`src/rtl/apb_slv_pkg.sv`:
```
// Shared types and constants for the APB register slave: FSM encoding,
// register map, ID value and response codes.
package apb_slv_pkg;

    localparam int unsigned ADDR_W  = 16;
    localparam int unsigned DATA_W  = 32;
    localparam int unsigned CNT_W   = 4;
    localparam int unsigned RW_REGS = 7;

    localparam logic [7:0]  OFS_CTRL = 8'h00;
    localparam logic [7:0]  OFS_R1   = 8'h04;
    localparam logic [7:0]  OFS_R2   = 8'h08;
    localparam logic [7:0]  OFS_R3   = 8'h0C;
    localparam logic [7:0]  OFS_R4   = 8'h10;
    localparam logic [7:0]  OFS_R5   = 8'h14;
    localparam logic [7:0]  OFS_R6   = 8'h18;
    localparam logic [7:0]  OFS_ID   = 8'h1C;

    localparam logic [31:0] ID_VALUE = 32'hA2B0_0001;

    localparam logic RESP_OKAY   = 1'b0;
    localparam logic RESP_SLVERR = 1'b1;

    typedef enum logic [1:0] {
        IDLE  = 2'b00,
        WAIT  = 2'b01,
        READY = 2'b10
    } state_e;

    // Request captured in the setup phase and held for the whole transfer
    typedef struct packed {
        logic [ADDR_W-1:0] addr;
        logic              write;
        logic [DATA_W-1:0] wdata;
    } apb_req_t;

endpackage

```
`src/rtl/apb_slv_regfile.sv`:
```
// Register array with address decode and error check; seven R/W registers
// plus a read-only ID word at the top offset.
module apb_slv_regfile
    import apb_slv_pkg::*;
#(
    parameter logic [7:0] BASE = 8'h10
) (
    input  logic              clk,
    input  logic              rst_n,
    input  logic [ADDR_W-1:0] addr,
    input  logic              write,
    input  logic              wr_en,
    input  logic [DATA_W-1:0] wdata,
    output logic [DATA_W-1:0] rdata_c,
    output logic              err_c,
    output logic [DATA_W-1:0] ctrl
);

    logic [DATA_W-1:0] regs [RW_REGS];
    logic [2:0]        idx;

    // Decode, error check and read mux; a failing access always reads as zero
    always_comb begin
        idx     = addr[4:2];
        err_c   = (addr[15:8] != BASE) || (addr[7:5] != 3'b000) ||
                  (addr[1:0] != 2'b00) || (write && (addr[7:0] == OFS_ID));
        rdata_c = '0;
        if (!err_c) begin
            if (idx == OFS_ID[4:2]) begin
                rdata_c = ID_VALUE;
            end
            for (int unsigned i = 0; i < RW_REGS; i++) begin
                if (idx == 3'(i)) begin
                    rdata_c = regs[i];
                end
            end
        end
    end

    always_ff @(posedge clk or negedge rst_n) begin
        if (!rst_n) begin
            for (int unsigned i = 0; i < RW_REGS; i++) begin
                regs[i] <= '0;
            end
        end else if (wr_en && !err_c) begin
            for (int unsigned i = 0; i < RW_REGS; i++) begin
                if (idx == 3'(i)) begin
                    regs[i] <= wdata;
                end
            end
        end
    end

    assign ctrl = regs[OFS_CTRL[4:2]];

endmodule

```
`src/rtl/apb_reg_slave.sv`:
```
// APB register slave: transfer FSM with programmable wait states in front of
// the register file; every bus output comes straight from a flop.
module apb_reg_slave
    import apb_slv_pkg::*;
#(
    parameter int unsigned WAIT_CYC = 2,
    parameter logic [7:0]  BASE     = 8'h10
) (
    input  logic        PCLK,
    input  logic        PRST_n,
    input  logic        PSEL,
    input  logic        PENABLE,
    input  logic        PWRITE,
    input  logic [15:0] PADDR,
    input  logic [31:0] PWDATA,
    output logic [31:0] PRDATA,
    output logic        PREADY,
    output logic        PSLVERR,
    output logic [31:0] CTRL_O
);

    state_e            state;
    logic [CNT_W-1:0]  cnt;
    apb_req_t          req;

    logic [ADDR_W-1:0] dec_addr_c;
    logic              dec_write_c;
    logic              setup_c;
    logic              go_ready_c;
    logic              wr_en_c;
    logic              err_c;
    logic [DATA_W-1:0] rdata_c;

    // Decode the live bus in IDLE so a zero-wait transfer can respond right
    // after its setup phase; otherwise decode the captured request.
    always_comb begin
        setup_c     = (state == IDLE) && PSEL && !PENABLE;
        dec_addr_c  = (state == IDLE) ? PADDR  : req.addr;
        dec_write_c = (state == IDLE) ? PWRITE : req.write;
        go_ready_c  = (setup_c && (WAIT_CYC == 0)) ||
                      ((state == WAIT) && PSEL && PENABLE && (cnt == CNT_W'(1)));
        wr_en_c     = (state == READY) && PSEL && req.write;
    end

    apb_slv_regfile #(
        .BASE(BASE)
    ) u_regfile (
        .clk    (PCLK),
        .rst_n  (PRST_n),
        .addr   (dec_addr_c),
        .write  (dec_write_c),
        .wr_en  (wr_en_c),
        .wdata  (req.wdata),
        .rdata_c(rdata_c),
        .err_c  (err_c),
        .ctrl   (CTRL_O)
    );

    always_ff @(posedge PCLK or negedge PRST_n) begin
        if (!PRST_n) begin
            state   <= IDLE;
            cnt     <= '0;
            req     <= '0;
            PREADY  <= 1'b0;
            PSLVERR <= RESP_OKAY;
            PRDATA  <= '0;
        end else begin
            PREADY  <= 1'b0;
            PSLVERR <= RESP_OKAY;
            PRDATA  <= '0;
            unique case (state)
                IDLE: begin
                    if (setup_c) begin
                        req   <= '{addr: PADDR, write: PWRITE, wdata: PWDATA};
                        cnt   <= CNT_W'(WAIT_CYC);
                        state <= (WAIT_CYC > 0) ? WAIT : READY;
                    end
                end
                WAIT: begin
                    if (!PSEL) begin
                        state <= IDLE;
                        cnt   <= '0;
                    end else if (PENABLE) begin
                        cnt <= cnt - CNT_W'(1);
                        if (cnt == CNT_W'(1)) begin
                            state <= READY;
                        end
                    end
                end
                READY:   state <= IDLE;
                default: state <= IDLE;
            endcase
            // Response flops are loaded on entry to READY so they hold for exactly that cycle
            if (go_ready_c) begin
                PREADY  <= 1'b1;
                PSLVERR <= err_c ? RESP_SLVERR : RESP_OKAY;
                PRDATA  <= dec_write_c ? '0 : rdata_c;
            end
        end
    end

endmodule

```
`config.mk`:
```
export PLATFORM = asap7
export DESIGN_NAME = apb_reg_slave
export DESIGN_NICKNAME = d
export VERILOG_FILES = /design/src/rtl/apb_slv_pkg.sv /design/src/rtl/apb_slv_regfile.sv /design/src/rtl/apb_reg_slave.sv
export SDC_FILE = /design/constraint.sdc
export NUM_CORES = 1
export LEC_CHECK = 0
export BUFFER_PORTS_ARGS = -buffer_cell BUFx2_ASAP7_75t_R
export CORE_MARGIN = 2
export CORE_UTILIZATION = 30
export CORNER = TC
export CTS_CLUSTER_DIAMETER = 5
export DETAILED_ROUTE_END_ITERATION = 10
export GPL_TIMING_DRIVEN = 0
export PLACE_DENSITY_LB_ADDON = 0.2
export REMOVE_ABC_BUFFERS = 1
export SLEW_MARGIN = 25
export SYNTH_ARGS = -nofsm -noshare
export SYNTH_HDL_FRONTEND = slang
export SYNTH_HIERARCHICAL = 1
export SYNTH_MINIMUM_KEEP_SIZE = 0
export SYNTH_SLANG_ARGS = --single-unit
```
`constraint.sdc`:
```
# times in ps, capacitances in fF
create_clock -name PCLK -period 550 [get_ports PCLK]
set_clock_uncertainty 5 [all_clocks]
set_input_delay 0 -clock PCLK [delete_from_list [all_inputs] [get_ports PCLK]]
set_output_delay 0 -clock PCLK [all_outputs]
set_load 1 [all_outputs]
```
* Word level (Yosys, flattened, before mapping)
Cells that the tools add are included.
** Storage, ports and cells
- Input port bits :: 53
- Bits in registers :: 313
- Output and inout port bits :: 66
- Word-level logic and storage cells :: 85
** Operators by class
- Mux-type cells :: 25
- Equal/unequal tests :: 15
- Reductions and logical operators :: 29
- Add/subtract/negate cells :: 1
** Operator list (number)
- 2-to-1 mux 32 bit :: 11
- 2-to-1 mux 16 bit :: 1
- AND reduction 2 bit :: 8
- == test 3 bit (second input constant) :: 4
- 2-to-1 mux 4 bit :: 3
- logical AND 1 bit :: 9
- == test 8 x 5 -> 1 bit (second input constant) :: 1
- 2-to-1 mux 2 bit :: 4
- inequality test 8 x 5 -> 1 bit (second input constant) :: 1
- one-hot mux 4 bit (2 select lines) :: 1
- == test 3 x 2 -> 1 bit (second input constant) :: 2
- AND reduction 3 bit :: 2
- == test 4 x 1 -> 1 bit (second input constant) :: 1
- 2-to-1 mux 1 bit :: 4
- one-hot mux 2 bit (2 select lines) :: 1
- nonzero test 2 bit :: 2
- subtractor 4 x 1 -> 4 bit (second input constant) :: 1
- == test 3 x 1 -> 1 bit (second input constant) :: 1
- logical NOT 3 bit :: 1
- logical OR 1 bit :: 3
- inequality test 3 x 2 -> 1 bit (second input constant) :: 1
- inequality test 3 bit (second input constant) :: 1
- nonzero test 3 bit :: 1
- == test 2 x 1 -> 1 bit (second input constant) :: 1
- 4 further kinds :: 5

* Longest topological paths before layout
Gate-level depths: netlist of run 1.
- Depth in word-level cells :: 14
- Gate-level depth with buffers :: 13
- Depth with buffers taken out :: 8

* Hierarchy
Netlist of run 1, hierarchy kept.
** Modules (own cells, without submodules)
- apb_slv_regfile :: cells each 1189, instances 1, area an instance 182.717 um^2, sequential area each 84.914 um^2
- apb_reg_slave :: cells each 384, instances 1, area an instance 59.574 um^2, sequential area each 33.738 um^2

* Worst setup path before layout of run 1
OpenSTA, ideal clock, no wires.
- Path kind :: reg2reg
- Start point :: register state[1]
- End point :: register PRDATA[17]
- Data required time :: 526.5 ps
- Buffers on the path :: 4
- Arrival time :: 422.2 ps
- Period minus slack after synthesis :: 445.7 ps
- Stages on the path, launching flop included :: 13
- Library setup time :: 18.5 ps
- Path slack :: 104.3 ps
- Cells stage by stage :: DFFASRHQNx1 NAND2x1 BUFx2 NAND2x1 OA21x2 OR4x1 OR5x1 BUFx2 BUFx4f BUFx4f AOI211x1 OA211x2 AND2x4
** On the way
- Elaborated cells between the ends (all ways) :: 32
- Those cells by class :: 9 x eq/ne; 12 x mux; 11 x reduce/logical
** RTL lines
- start, declared :: RTL line apb_reg_slave.sv:22 : state_e state;
- start signal, assigned :: RTL line apb_reg_slave.sv:76 : state <= (WAIT_CYC > 0) ? WAIT : READY;
- logical NOT 2 bit * :: RTL line apb_reg_slave.sv:38 : dec_addr_c = (state == IDLE) ? PADDR : req.addr;
- 2-to-1 mux 16 bit * :: RTL line apb_reg_slave.sv:38
- named net dec_addr_c[1] :: RTL line apb_reg_slave.sv:26 : logic [ADDR_W-1:0] dec_addr_c;
- == test 8 x 5 -> 1 bit / nonzero test 2 bit (equally long branches) :: RTL line apb_slv_regfile.sv:26 : (addr[1:0] != 2'b00) || (write && (addr[7:0] == OFS_ID));
- logical AND 1 bit / logical OR 1 bit (equally long branches) :: RTL line apb_slv_regfile.sv:26, apb_slv_regfile.sv:25
- logical OR 1 bit * :: RTL line apb_slv_regfile.sv:26
- 2-to-1 mux 32 bit * :: RTL line apb_slv_regfile.sv:28 : if (!err_c) begin
- named net rdata_c[17] :: RTL line apb_reg_slave.sv:32 : logic [DATA_W-1:0] rdata_c;
- 2-to-1 mux 32 bit * :: RTL line apb_reg_slave.sv:97 : PRDATA <= dec_write_c ? '0 : rdata_c;
- 2-to-1 mux 32 bit * :: RTL line apb_reg_slave.sv:94 : if (go_ready_c) begin
- end signal, assigned :: RTL line apb_reg_slave.sv:97
- end, declared :: RTL line apb_reg_slave.sv:16 : output logic [31:0] PRDATA,
The timed path passes the listed nets; every way through them passes the cells marked *.
A chain may end at the register's enable or synchronous reset.

* Worst setup path in the final report of run 1
- Start point :: register state[0]
- End point :: register u_regfile/regs[78] (netlist bit)
** On the way
- Elaborated cells between the ends (all ways) :: 18
- Those cells by class :: 4 x eq/ne; 2 x mux; 12 x reduce/logical
** RTL lines
- logical NOT 2 bit * :: RTL line apb_reg_slave.sv:38
- 2-to-1 mux 16 bit * :: RTL line apb_reg_slave.sv:38
- named net dec_addr_c[4] :: RTL line apb_reg_slave.sv:26
- == test 8 x 5 -> 1 bit :: RTL line apb_slv_regfile.sv:26
- logical AND 1 bit :: RTL line apb_slv_regfile.sv:26
- logical OR 1 bit :: RTL line apb_slv_regfile.sv:26
- logical NOT 1 bit :: RTL line apb_slv_regfile.sv:45 : end else if (wr_en && !err_c) begin
- logical AND 1 bit :: RTL line apb_slv_regfile.sv:45
- AND reduction 2 bit (no line) *
- end signal, assigned by index :: RTL line apb_slv_regfile.sv:48 : regs[i] <= wdata;
- end, declared :: RTL line apb_slv_regfile.sv:19 : logic [DATA_W-1:0] regs [RW_REGS];
Marked as above.

==> summary.md, run 1 <==
| Metric | Value |
|---|---|
| Status | `complete, no violations` |
| Largest net degree at the start of global routing | `78` |
| First-iteration detailed-routing DRC count | `341` |
| CTS tree | `done` |
| GR peak layer | `M2` |
| Placement Cell Area | `276 sq um` |
| #FFs+latches synth | `313` |
| Max rail drop VDD | `0.00385 V` |
| HP Class | `input pin to asynchronous set/reset pin` |
| NumNets Final | `2337` |
| WL/cell | `2.57 microns` |
| Top cell type's share of synthesized area | `49.0%` |
| Initial Utilization | `30.4%` |
| Kind of end point of the critical path | `flip-flop` |
| Final antenna-violating net count | `0` |
| Initial DRT Pass Iterations | `4` |
| Final WL | `6.65 mm` |
| Gpl congestion | `0.522` |
| Synth area leader | `DFFASRHQNx1` |
| Port Buf Inserts | `118` |
| Top-count cell post-synth | `DFFASRHQNx1` |
| Worst-path cell chain | `NAND2x2 -> BUFx3 -> NAND2x1 -> OA21x2 -> INVx3 -> BUFx6f -> BUFx12f -> OR5x2 -> BUFx6f -> BUFx6f -> BUFx6f -> OAI21x1 -> OA21x2` |
| Critical path data arrival time | `616 ps` |
| Max-cap violations | `0` |
| Core box area | `796 sq um` |
| Max incr delay on CP | `75 ps` |
| CTS clk-pin slew, worst paths | `11 ps` |
| Num rows | `104` |
| Global-route wire length before repair | `9.86 mm` |
| Drt drc | `0` |
| Pins over their slew limit | `0` |
| Grt total ovfl | `0` |
| All-Layer GR Usage | `7.48%` |
| Slowest-stage cell, CP | `OR5x2` |
| Final worst-path cycle share | `99.3%` |
| Util after Layout | `40.4%` |
| Endpoints failing setup | `0` |
| Post-Route Setup TNS | `0 ps` |
| Crit Path Max Fanout | `23` |
| Slew HR | `40.2%` |
| Clock root cell | `BUFx8` |
| I/O pin cnt | `119` |
| CP Launch Type | `flip-flop` |
| Required time of the critical path | `620 ps` |
| Cell Area, Synth | `242 sq um` |
| Cells after synthesis | `1573` |
| Vias per inst | `7.06` |
| Max Fclk | `1830 MHz` |
| M4 Resource Use GR | `1.89%` |
| Synth async-reset ratio | `100%` |
| Power Density | `6700 nW/um^2` |
| Diodes inserted | `0` |
| Vias in the first global route | `16500` |
| Hold Vio Cnt, Final | `0` |
| Sequential element share of the synthesized area | `49.0%` |
| Max H-tree Level | `2` |
| Unrepaired setup endpoints after global routing | `no` |
| Clk sink count | `313` |
| Syn Area/Cell | `0.154 sq um` |
| Minimum clock period | `546 ps` |
| Total die area | `1050 sq um` |
| Synth warnings | `33` |
| Hold Slack | `1.74 ps` |
| Final Cell Area | `321 sq um` |
| R2R Path Start | `state[0]` |
| Top cells by count, synth | `DFFASRHQNx1 (313), OAI21x1 (248), OA21x2 (246)` |
| Reg2reg end | `u_regfile/regs[78]` |
| Vias post-DR | `18300` |
| Area grow syn2layout | `32.6%` |
| Worst-margin pin slew | `191 ps` |
| M2 usage | `18.2%` |
| Max clock buf depth | `3` |
| Total CTS buffers | `56` |
| Count of cell types in the netlist | `34` |
| Most frequent CP cell | `BUFx6f` |
| Chip height | `32.4 microns` |
| Clock Latency Late Sink | `102 ps` |
| M3 Usage GRT | `15.0%` |
| Fraction of layout cells with a size suffix above 1 | `44.7%` |
| Worst setup path class | `flip-flop to flip-flop` |
| Dpl hpwl | `4.30 mm` |
| Die width | `32.4 microns` |
| Leakage | `0.298 uW` |
| Ranking of synthesized cells by area | `DFFASRHQNx1 (49%), OAI21x1 (12%), OA21x2 (10%)` |
| Ys flop type | `DFFASRHQNx1` |
| Register-to-Register Path Depth | `13` |
| Reg-to-reg slack, setup | `4 ps` |
worst max-delay path, delay by kind of cell (launching register included):
family                 cells  cell delay, ps
AOI/OAI and AO/OA          3              89
buffers and inverters      7             208
DFF                        1              68
and+or+nand+nor            3             127
where the power goes:
group | switching (uW) | total [uW] | internal (uW)
combinational | 187 | 335 | 148
clock | 380 | 1220 | 840
sequential | 13.2 | 596 | 583
total | 581 | 2150 | 1570
through the flow:
step / instances / total power, uW / setup slack, ps
after floorplan: 1711 / 791 / -1180
after CTS: 2582 / 2160 / 0.212
after detailed placement: 2195 / 889 / -113
after global routing: 2589 / 2210 / 0.243
after global placement: 2090 / 866 / -1555
final: 2589 / 2150 / 3.69
flip-flops by register name (all words and copies together), names as in the netlist:
register / count
cnt: 4
u_regfile/regs: 192
PREADY: 1
req: 49
PRDATA: 32
state: 2
PSLVERR: 1
u_regfile/ctrl: 32
area by class of cell:
type	count	area, sq um
clock buffer	82	21.8
fill	3858	475
multi-input combinational	954	103
tie	313	13.7
clock inverter	20	2.04
timing repair buffer	512	48.0
inverter	134	5.96
sequential	313	119
tap	261	7.61
placed cells by master (no fill, tap or decap), types with 2 or more instances in the layout:
| master | instances |
|---|---|
| INVx4 | 3 |
| INVx1 | 130 |
| OR3x1 | 33 |
| BUFx10 | 8 |
| BUFx8 | 17 |
| OA211x2 | 67 |
| OA21x2 | 248 |
| AND3x1 | 6 |
| OR5x1 | 4 |
| INVx6 | 3 |
| INVx5 | 4 |
| AND2x2 | 55 |
| AOI211x1 | 22 |
| INVx2 | 2 |
| OR3x2 | 2 |
| INVx3 | 11 |
| AO221x1 | 14 |
| DFFASRHQNx1 | 313 |
| BUFx2 | 400 |
| BUFx16f | 56 |
| OA222x2 | 2 |
| OR2x2 | 4 |
| BUFx24 | 4 |
| AO21x1 | 94 |
| NAND2x1 | 67 |
| TIEHIx1 | 313 |
| OR4x1 | 12 |
| OR5x2 | 5 |
| OR4x2 | 3 |
| AND2x4 | 31 |
| AOI221x1 | 10 |
| BUFx3 | 12 |
| BUFx12f | 10 |
| AND4x1 | 4 |
| BUFx6f | 87 |
| NOR2x1 | 17 |
| OAI21x1 | 248 |
routing by layer:
metal / part of all wire, % / wire length [microns]
M3: 48 / 3200
M2: 41 / 2750
M6: 0.045 / 3
M7: 0 / 0
M5: 2.4 / 161
M4: 8.1 / 536
kinds of logic (layout without fill, tap and decap cells):
kind of cell | Yosys count | count (layout) | share of synthesized area (%)
AOI/OAI and AO/OA | 704 | 706 | 32.4
buffers and inverters | 307 | 748 | 8.47
DFF | 313 | 313 | 49.0
other | 2 | 313 | 0.0361
and+or+nand+nor | 247 | 248 | 10.1
timing repair:
action                                  4_1_cts  5_1_grt
endpoints found under the setup margin      252      100
hold buffers                                278        0
hold endpoints to repair                    384        0
gates cloned                                  2        1
resized for setup                             5        4
pin swaps                                     3        6
setup buffers                                 5        7
worst max-delay path by stage:
stage / startpoint / endpoint / slack, ps
global route: state[1] / PRDATA[3] / 0.2
floorplan: state[0] / PRDATA[30] / -1180
finish: state[0] / u_regfile/regs[78] / 4
detailed placement: state[0] / u_regfile/regs[78] / -113
CTS: state[0] / PRDATA[3] / 0.2
global placement: state[0] / PRDATA[28] / -1555
No activity file was read; power rests on OpenSTA's default activity.
==> run 2, diff against run 1 <==
==> constraint.sdc (replaced) <==
# times in ps, capacitances in fF
create_clock -name PCLK -period 550 [get_ports PCLK]
set_clock_uncertainty 5 [all_clocks]
set_input_delay 55 -clock PCLK [delete_from_list [all_inputs] [get_ports PCLK]]
set_output_delay 55 -clock PCLK [all_outputs]
set_load 1 [all_outputs]
==> summary.md, run 2 (synthesis gave the netlist of run 1 again) <==
| Metric | Value |
|---|---|
| Status | `complete, no violations` |
| Power Density | `6860 nW/um^2 (+2.4%)` |
| HP Class | `input pin to flip-flop` |
| Drt drc | `0 (unchanged)` |
| NumNets Final | `2162 (-7.5%)` |
| CTS clk-pin slew, worst paths | `11 ps (about the same)` |
| Largest net degree at the start of global routing | `78 (unchanged)` |
| Crit Path Max Fanout | `23 (unchanged)` |
| Util after Layout | `38.8% (-1.6 points)` |
| Max Fclk | `1830 MHz (about the same)` |
| Hold Vio Cnt, Final | `0 (unchanged)` |
| All-Layer GR Usage | `7.35% (-0.13 points)` |
| Largest regs | `u_regfile/regs: 192 flops, req: 49 flops` |
| Delay-heaviest family, CP | `buffers and inverters` |
| Global-route wire length before repair | `9.64 mm (-2.2%)` |
| Port Buf Inserts | `118 (unchanged)` |
| Minimum clock period | `546 ps (-0.442 ps)` |
| Number of flip-flops in the largest register | `192 (unchanged)` |
| Gpl congestion | `0.522 (unchanged)` |
| Final worst-path cycle share | `99.2% (about the same)` |
| Clock Latency Late Sink | `102 ps (about the same)` |
| Fraction of layout cells with a size suffix above 1 | `40.2% (-4.5 points)` |
| Vias in the first global route | `15800 (-4.7%)` |
| Area grow syn2layout | `27.3%` |
| Total CTS buffers | `56 (unchanged)` |
| Initial DRT Pass Iterations | `4 (unchanged)` |
| Grt total ovfl | `0 (unchanged)` |
| Slowest-stage cell, CP | `OR5x2` |
| Worst-path cell chain | `NAND2x2 -> BUFx3 -> NAND2x1 -> OA21x2 -> INVx3 -> BUFx6f -> BUFx12f -> OR5x2 -> BUFx6f -> BUFx6f -> BUFx6f -> OAI21x1 -> OA21x2` |
| Total die area | `1050 sq um (unchanged)` |
| Core box area | `796 sq um (unchanged)` |
| Commonest non-fill, non-tap cells in the layout | `DFFASRHQNx1 (313), TIEHIx1 (313), OA21x2 (248), OAI21x1 (248), BUFx2 (225)` |
| Kind of end point of the critical path | `flip-flop` |
| Required time of the critical path | `619 ps (about the same)` |
| Vias post-DR | `17500 (-4.2%)` |
| Vias per inst | `7.25 (+2.7%)` |
| Num rows | `104 (unchanged)` |
| Critical path data arrival time | `615 ps (about the same)` |
| CTS tree | `done` |
| Final antenna-violating net count | `0 (unchanged)` |
| Worst-margin pin slew | `182 ps (-8.79 ps)` |
| Pins over their slew limit | `0 (unchanged)` |
| WL/cell | `2.71 microns (+5.5%)` |
| CP Launch Type | `flip-flop` |
| Reg with most FFs | `u_regfile/regs` |
| Die width | `32.4 microns (unchanged)` |
| Diodes inserted | `0 (unchanged)` |
| Post-Route Setup TNS | `0 ps (unchanged)` |
| Endpoints failing setup | `0 (unchanged)` |
| Worst setup path class | `flip-flop to flip-flop` |
| Most frequent CP cell | `BUFx6f` |
| Max rail drop VDD | `0.00377 V (-2.1%)` |
| Dpl hpwl | `4.30 mm (unchanged)` |
| Chip height | `32.4 microns (unchanged)` |
| Max H-tree Level | `2 (unchanged)` |
| Clk sink count | `313 (unchanged)` |
| Final WL | `6.54 mm (-1.7%)` |
| Initial Utilization | `30.4% (unchanged)` |
| Max-cap violations | `0 (unchanged)` |
| Hold Slack | `4.95 ps (+3.21 ps)` |
| Clock root cell | `BUFx8` |
| First-iteration detailed-routing DRC count | `305 (-11%)` |
| I/O pin cnt | `119 (unchanged)` |
| Slew HR | `43.0% (+2.7 points)` |
| Buf/Inv on CP | `7 (unchanged)` |
| Max clock buf depth | `3 (unchanged)` |
| Max incr delay on CP | `76 ps (about the same)` |
| Leakage | `0.285 uW (-4.6%)` |
-- run 2: final timing paths --
path                                    start                  to  slack [ps]  cells past startpoint
max                                  state[0]  u_regfile/regs[77]           4                     13
min in group asynchronous              PRST_n              cnt[3]           7                      4
max in group asynchronous              PRST_n          PRDATA[10]         403                      5
min                                PWDATA[11]             req[11]           5                      4
min reg2reg                u_regfile/regs[62]  u_regfile/regs[62]          64                      2
max reg2reg                          state[0]  u_regfile/regs[77]           4                     13
-- run 2: metrics by stage --
stage / instance area, sq um / setup WS [ps] / total power, uW / instances
2_1_floorplan: 241 / -1180 / 791 / 1711
3_3_place_gp: 257 / -1555 / 866 / 2090
3_5_place_dp: 276 / -113 / 889 / 2195
4_1_cts: 308 / 0.211 / 2120 / 2406
5_1_grt: 308 / -0.482 / 2180 / 2414
6_report: 308 / 4.13 / 2120 / 2414
-- run 2: final cells by class --
type / instances / area [sq um]
inverters: 134 / 5.96
repair buffers: 337 / 35.3
fillers: 3805 / 488
flip-flops and latches: 313 / 119
multi-input cells: 954 / 103
well taps: 261 / 7.61
tie cells: 313 / 13.7
clock buffers: 82 / 21.8
clock inverters: 20 / 2.04
-- run 2: metal layers --
metal	routed length, microns	vias up	GRT usage (%)	share of wire, %
M1	-	6175	-	-
M2	2720	10300	17.9	42
M3	3130	909	14.6	48
M4	533	142	1.95	8.1
M5	156	3	1.35	2.4
M6	3	0	0	0.046
M7	0	-	0	0
-- run 2: power by group --
part,leakage (uW),total (uW),switching [uW],internal (uW)
Clock,0.0360,1220,379,840
Combinational,0.188,301,179,122
Sequential,0.0606,596,13.1,583
Total,0.285,2120,571,1540
-- run 2: worst min-delay path, delay by kind of cell --
kind | cells | cell delay (ps)
compound gates | 1 | 17
buf+inv | 2 | 33
simple gates | 1 | 19
-- run 2: timing repair --
action | CTS | global route
gates cloned | 2 | 1
pin swaps | 3 | 6
resized for setup | 5 | 4
setup buffers | 5 | 7
hold endpoints to repair | 111 | 1
hold buffers | 102 | 1
setup endpoints to repair | 252 | 104
